File: src/rtl/event_stream_framer.sv
`default_nettype none
// ============================================================================
// Module      : event_stream_framer
// Description : Frames readout events as header/payload/trailer words into a
//               32-entry FWFT FIFO drained by a ready/valid handshake.
//               Optional macro FRAMER_STATS_EN builds the lost/stray counters.
// Revision    : 1.0 - initial release
// ============================================================================
module event_stream_framer #(
    parameter int DATA_W = 45,
    parameter int BX_W   = 3,
    parameter int AW     = 5,
    parameter int CNT_W  = 6
) (
    input  logic              clk,
    input  logic              reset_n,
    input  logic              new_event,
    input  logic [BX_W-1:0]   BX,
    input  logic [DATA_W-1:0] mem_dat_stream,
    input  logic              valid,
    input  logic              none,
    output logic [DATA_W+1:0] out_data,
    output logic              out_valid,
    input  logic              out_ready,
    output logic [AW:0]       fill,
    output logic [7:0]        lost_evt_cnt,
    output logic [7:0]        stray_cnt
);

    localparam int         c_DEPTH    = 1 << AW;
    localparam logic [AW:0] c_ROOM_MAX = (AW+1)'(c_DEPTH - 2);
    localparam logic [1:0] c_TAG_HDR  = 2'b01;
    localparam logic [1:0] c_TAG_PAY  = 2'b00;
    localparam logic [1:0] c_TAG_TRL  = 2'b10;

    typedef enum logic [1:0] {
        S_IDLE     = 2'd0,
        S_OPEN     = 2'd1,
        S_HDR_PEND = 2'd2,
        S_DROP     = 2'd3
    } state_t;

    state_t            r_state;
    logic [BX_W-1:0]   r_bx;
    logic [CNT_W-1:0]  r_cnt;
    logic              r_ovf;
    logic [AW:0]       r_wr_ptr;
    logic [AW:0]       r_rd_ptr;
    logic [DATA_W+1:0] r_mem [c_DEPTH];

    logic              w_room;
    logic              w_pop;
    logic              w_push;
    logic [DATA_W+1:0] w_push_data;
    logic [BX_W-1:0]   w_hdr_bx;
    logic [DATA_W-1:0] w_hdr;
    logic [DATA_W-1:0] w_trl;

    // Occupancy comes from pointers one bit wider than the address, so 32 != 0.
    assign fill      = r_wr_ptr - r_rd_ptr;
    assign w_room    = (fill <= c_ROOM_MAX);
    assign out_valid = (fill != '0);
    assign out_data  = out_valid ? r_mem[r_rd_ptr[AW-1:0]] : '0;
    assign w_pop     = out_valid && out_ready;
    assign w_hdr_bx  = (r_state == S_HDR_PEND) ? r_bx : BX;

    always_comb begin
        w_hdr                     = '0;
        w_hdr[BX_W-1:0]           = w_hdr_bx;
        w_trl                     = '0;
        w_trl[DATA_W-1]           = r_ovf;
        w_trl[DATA_W-2 -: BX_W]   = r_bx;
        w_trl[CNT_W-1:0]          = r_cnt;
    end

    // Header/payload need two free slots so the trailer always has one left.
    always_comb begin
        w_push      = 1'b0;
        w_push_data = {c_TAG_HDR, w_hdr};
        case (r_state)
            S_IDLE, S_DROP: begin
                if (new_event && w_room)
                    w_push = 1'b1;
            end
            S_HDR_PEND: begin
                if (!new_event && w_room)
                    w_push = 1'b1;
            end
            S_OPEN: begin
                if (new_event || (none && !valid)) begin
                    w_push      = 1'b1;
                    w_push_data = {c_TAG_TRL, w_trl};
                end else if (valid && w_room) begin
                    w_push      = 1'b1;
                    w_push_data = {c_TAG_PAY, mem_dat_stream};
                end
            end
            default: ;
        endcase
    end

    always_ff @(posedge clk or negedge reset_n) begin
        if (!reset_n) begin
            r_state <= S_IDLE;
            r_bx    <= '0;
            r_cnt   <= '0;
            r_ovf   <= 1'b0;
        end else begin
            case (r_state)
                S_IDLE, S_DROP: begin
                    if (new_event) begin
                        r_bx    <= BX;
                        r_cnt   <= '0;
                        r_ovf   <= 1'b0;
                        r_state <= w_room ? S_OPEN : S_DROP;
                    end else if (r_state == S_DROP && none && !valid) begin
                        r_state <= S_IDLE;
                    end
                end
                S_OPEN: begin
                    if (new_event) begin
                        r_bx    <= BX;
                        r_cnt   <= '0;
                        r_ovf   <= 1'b0;
                        r_state <= S_HDR_PEND;
                    end else if (valid) begin
                        if (w_room) begin
                            if (r_cnt != '1)
                                r_cnt <= r_cnt + CNT_W'(1);
                        end else begin
                            r_ovf <= 1'b1;
                        end
                    end else if (none) begin
                        r_state <= S_IDLE;
                    end
                end
                S_HDR_PEND: begin
                    // A word arriving before the header is written belongs to the new event.
                    if (new_event) begin
                        r_bx  <= BX;
                        r_ovf <= r_ovf | valid;
                    end else begin
                        r_cnt   <= '0;
                        r_ovf   <= r_ovf | valid;
                        r_state <= w_room ? S_OPEN : S_DROP;
                    end
                end
                default: r_state <= S_IDLE;
            endcase
        end
    end

    always_ff @(posedge clk or negedge reset_n) begin
        if (!reset_n) begin
            r_wr_ptr <= '0;
            r_rd_ptr <= '0;
        end else begin
            if (w_push)
                r_wr_ptr <= r_wr_ptr + (AW+1)'(1);
            if (w_pop)
                r_rd_ptr <= r_rd_ptr + (AW+1)'(1);
        end
    end

    always_ff @(posedge clk) begin
        if (w_push)
            r_mem[r_wr_ptr[AW-1:0]] <= w_push_data;
    end

`ifdef FRAMER_STATS_EN
    logic w_lost;
    logic w_stray;

    assign w_lost  = !w_room &&
                     ((new_event && (r_state == S_IDLE || r_state == S_DROP)) ||
                      (!new_event && r_state == S_HDR_PEND));
    assign w_stray = (r_state == S_IDLE) && valid;

    always_ff @(posedge clk or negedge reset_n) begin
        if (!reset_n) begin
            lost_evt_cnt <= '0;
            stray_cnt    <= '0;
        end else begin
            if (w_lost && lost_evt_cnt != 8'hFF)
                lost_evt_cnt <= lost_evt_cnt + 8'd1;
            if (w_stray && stray_cnt != 8'hFF)
                stray_cnt <= stray_cnt + 8'd1;
        end
    end
`else
    assign lost_evt_cnt = '0;
    assign stray_cnt    = '0;
`endif

endmodule
`default_nettype wire

File: config.mk
export PLATFORM = ihp-sg13g2
export DESIGN_NAME = event_stream_framer
export DESIGN_NICKNAME = d
export VERILOG_FILES = /design/src/rtl/event_stream_framer.sv
export SDC_FILE = /design/constraint.sdc
export NUM_CORES = 2
export LEC_CHECK = 0
export ABC_AREA = 1
export BUFFER_PORTS_ARGS = -buffer_cell sg13g2_buf_2
export CAP_MARGIN = 30
export CORE_AREA = 25 25 555 558
export DETAILED_ROUTE_END_ITERATION = 6
export DIE_AREA = 0 0 580 583
export PLACE_DENSITY = 0.74
export RECOVER_POWER = 25
export SYNTH_ARGS = -nofsm -noshare
export SYNTH_HDL_FRONTEND = slang
export SYNTH_SLANG_ARGS = --single-unit
File: constraint.sdc
create_clock -name clk -period 4.1 [get_ports clk]
set_clock_uncertainty 0.1 [all_clocks]
set_input_delay 0 -clock clk [delete_from_list [all_inputs] [get_ports clk]]
set_output_delay 0 -clock clk [all_outputs]
set_load 0.05 [all_outputs]
==> results.md <==
* DRT antenna net count at 0
* Area of the mapped netlist at 154000 um2
* Grt total ovfl at 0
* First-pass GRT wire length at roughly 550 mm
* CP max-delay cell: nor3_1
* Cells along the critical path: inv_8 -> nor2_1 -> o21ai_1 -> nand2_2 -> nand2_1 -> nand2_1 -> nand2_1 -> nand2_1 -> nand3_1 -> nand2_2 -> buf_1 -> nand3_1 -> nand2_2 -> nor2_1 -> buf_1 -> nor3_1 -> buf_2 -> buf_1 -> nand2_1 -> nand2_1
* CP arrival at roughly 4 ns
* Max-fanout violation count at 2
* Clock transition at path regs at ~0.03 ns
* Synthesis-to-layout area growth at 10.1%
* Worst-path fanout max at 8
* DRC viols at 0
* Status: complete, but fails checks
* Slew margin rel. at approximately half
* Worst hold path type: in2reg
* Syn_area_per_cell at 15.9 um2
* CTS Buffer Depth at 4
* Synth area leaders: dfrbpq_1 49%, nand2_1 17%, nand2_2 7.7%, nand3_1 5.7%, buf_16 4.5%
* Most used cell along the critical path: nand2_1
* Leakage at between 7000 and 8000 nW
* Fin crit period at about 3.8 ns
* DRT iter0 DRCs at roughly 5.4k
* Overall routed net length at ~380 mm
* Worst Path Buf+Inv at 5
* CTS tree: done
* Wire length on Metal2 at ~180 mm
* Pre-Repair DR Iteration Count at 5
* IO Port Bufs at 107
* Routed vias at 71.1k
* Post-layout util at 60.4%
* Metal3 Routed Length at between 150 and 200 mm
* Critical path class: reg2reg
* Wire per inst at approximately 32 um
* # Taps at 0
* Root buf cell: buf_16
* Setup crit start kind: flop
* RSZ-0062 raised after global routing: no
* Initial Utilization at 54.9%
* Commonest non-fill, non-tap cell in the layout: nand2_1
* Setup_tns at 0 ns
* Largest net degree at the start of global routing at 17
* Chip width at 580 um
* Nets at around 12k
* Yosys cell types at 34
* Crit-path max cell delay at between 0.8 and 0.9 ns
* Post-DP HPWL at roughly 280 mm
* Total CTS buffers at between 200 and 250
* Vias/cell at between 5 and 6
* Routed Metal4 length at slightly below 30 mm
* # rows at 140
* Final-report max-slew violation count at 0
* Most used flip-flop cell after synthesis: dfrbpq_1
* Post-Syn Instances at 9656
* Final setup vio count at 0
* PD cells at just under 300 nW/um2
* Period utilization at 93.2%
* Worst IR Drop VDD at around 32000 uV
* Crit path max-delay family: simple AND/OR/NAND/NOR gates
* Most frequent cells in the layout: 3677 x nand2_1, 1528 x dfrbpq_1, 1504 x tiehi
* Total Routing Usage GR at about 14%
* Slew @ Worst Pin at around 1.2 ns
* Initial antenna violation count at 1
* Maximum clock rate at between 200 and 300 MHz
* Die Height at a little under 600 um
* Fraction of layout cells with a size suffix above 1 at around an eighth
* Worst-Skew Late Latency at 0.45 ns
* Failing checks: fanout limit
* Register bit total from synthesis at 1528
* Largest area contributor in the netlist: dfrbpq_1
* Count of final hold-check violations at 0
* Number of max-cap violations at 0
* Required time worst endpoint at 4.32 ns
* CTS H-tree depth at 5
* CTS sink cnt at about 1.5k
* Synth top area share at between 40% and 50%
* Seq/Total Area, Yosys at roughly half
* Vias in the first global route at roughly 70k
* Worst Setup End Kind: flop
* Core box area at between 200000 and 300000 um2
* Die area at 338000 um2
* I/O pins at 124
* YS warnings at 1
* GP Congestion at 0.521
==> sequential cells by signal (all words and copies together) (netlist names) <==
register and count:
r_mem 1504, r_cnt 6, r_rd_ptr 6, r_wr_ptr 6, r_bx 3, r_state 2
r_ovf 1
==> per-layer routing <==
metal,share of wire (%),up-vias,track usage (%)
Metal4,7.8,61,1.50
Metal5,0.28,-,0.0765
Metal1,-,34572,-
Metal3,44,3344,22.2
Metal2,48,33082,33.3
==> area by class of cell <==
type                       instances  area, um2
antenna                            5       27.2
clock buffer                     241      10900
fill                           14738     111000
inverter                         107        613
multi-input combinational       7151      60900
sequential                      1528      74900
tie                             1520      11000
timing repair buffer            1334      11000
==> cells by family (layout without fill, tap and decap cells) <==
group | after synthesis | in the layout | synth area share, %
buffers and inverters | 975 | 1682 | 11.6
xor gates and xnor gates | 21 | 21 | 0.198
muxes | 6 | 6 | 0.0708
other | 2 | 1525 | 0.00943
AOI/OAI and AO/OA | 531 | 531 | 3.36
DFF | 1528 | 1528 | 48.6
and+or+nand+nor | 6593 | 6593 | 36.1
==> path summary, 6_finish.rpt <==
check                                              from                      end  slack, ns  depth (start not counted)
worst max-delay path            r_rd_ptr[0]$_DFFE_PN0P_  r_mem[29][35]$_DFFE_PP_       0.28                         20
worst min-delay path                 mem_dat_stream[26]  r_mem[31][26]$_DFFE_PP_       0.11                          4
worst max register to register  r_rd_ptr[0]$_DFFE_PN0P_  r_mem[29][35]$_DFFE_PP_       0.28                         20
worst min register to register   r_mem[5][34]$_DFFE_PP_   r_mem[5][34]$_DFFE_PP_       0.19                          2
max in group asynchronous                       reset_n  r_rd_ptr[1]$_DFFE_PN0P_       3.12                          5
min in group asynchronous                       reset_n     r_cnt[2]$_DFFE_PN0P_       0.27                          3
==> tightest hold or removal path, cell delays in order <==
cell	delay [ns]
dlygate4sd3_1	0.36
buf_2	0.11
nand2_1	0.07
o21ai_1	0.07
==> Yosys cell counts, types with 35 or more instances <==
cell type / count
inv_1: 68
nand2b_1: 707
nand4_1: 35
nand2_1: 3624
a21oi_1: 275
buf_4: 81
nand3_1: 971
buf_2: 47
a22oi_1: 147
dfrbpq_1: 1528
inv_2: 36
nor2_1: 52
nand2_2: 1085
buf_8: 263
o21ai_1: 91
buf_1: 323
buf_16: 154
and3_1: 45
==> what timing repair did <==
action                                 4_1_cts  5_1_grt
hold buffers                                99        0
setup endpoints to repair                    0        3
gates resized for setup                      0        2
endpoints found under the hold margin      783        0
setup buffers                                0        0
==> report_power, final <==
group          internal, mW  switching [mW]  total [mW]
combinational          3.89            9.71        13.6
clock                  8.55            4.61        13.2
sequential             22.3           0.626        22.9
total                  34.7            14.9        49.7
==> through the flow <==
stage / setup WS, ns / area, um2 / cells / power [mW] / hold slack, ns
6_report: 0.280 / 169000 / 11886 / 49.7 / 0.109
5_1_grt: 0.0408 / 169000 / 11881 / 51.4 / 0.0463
4_1_cts: 0.220 / 170000 / 11881 / 49.4 / 0.0186
3_5_place_dp: 0.533 / 157000 / 11541 / 36.4 / 0.0859
3_3_place_gp: 0.596 / 157000 / 11541 / 36.1 / 0.0754
2_1_floorplan: 1.79 / 165000 / 11174 / 32.4 / -0.00299
(Power assumes the default switching activity.)
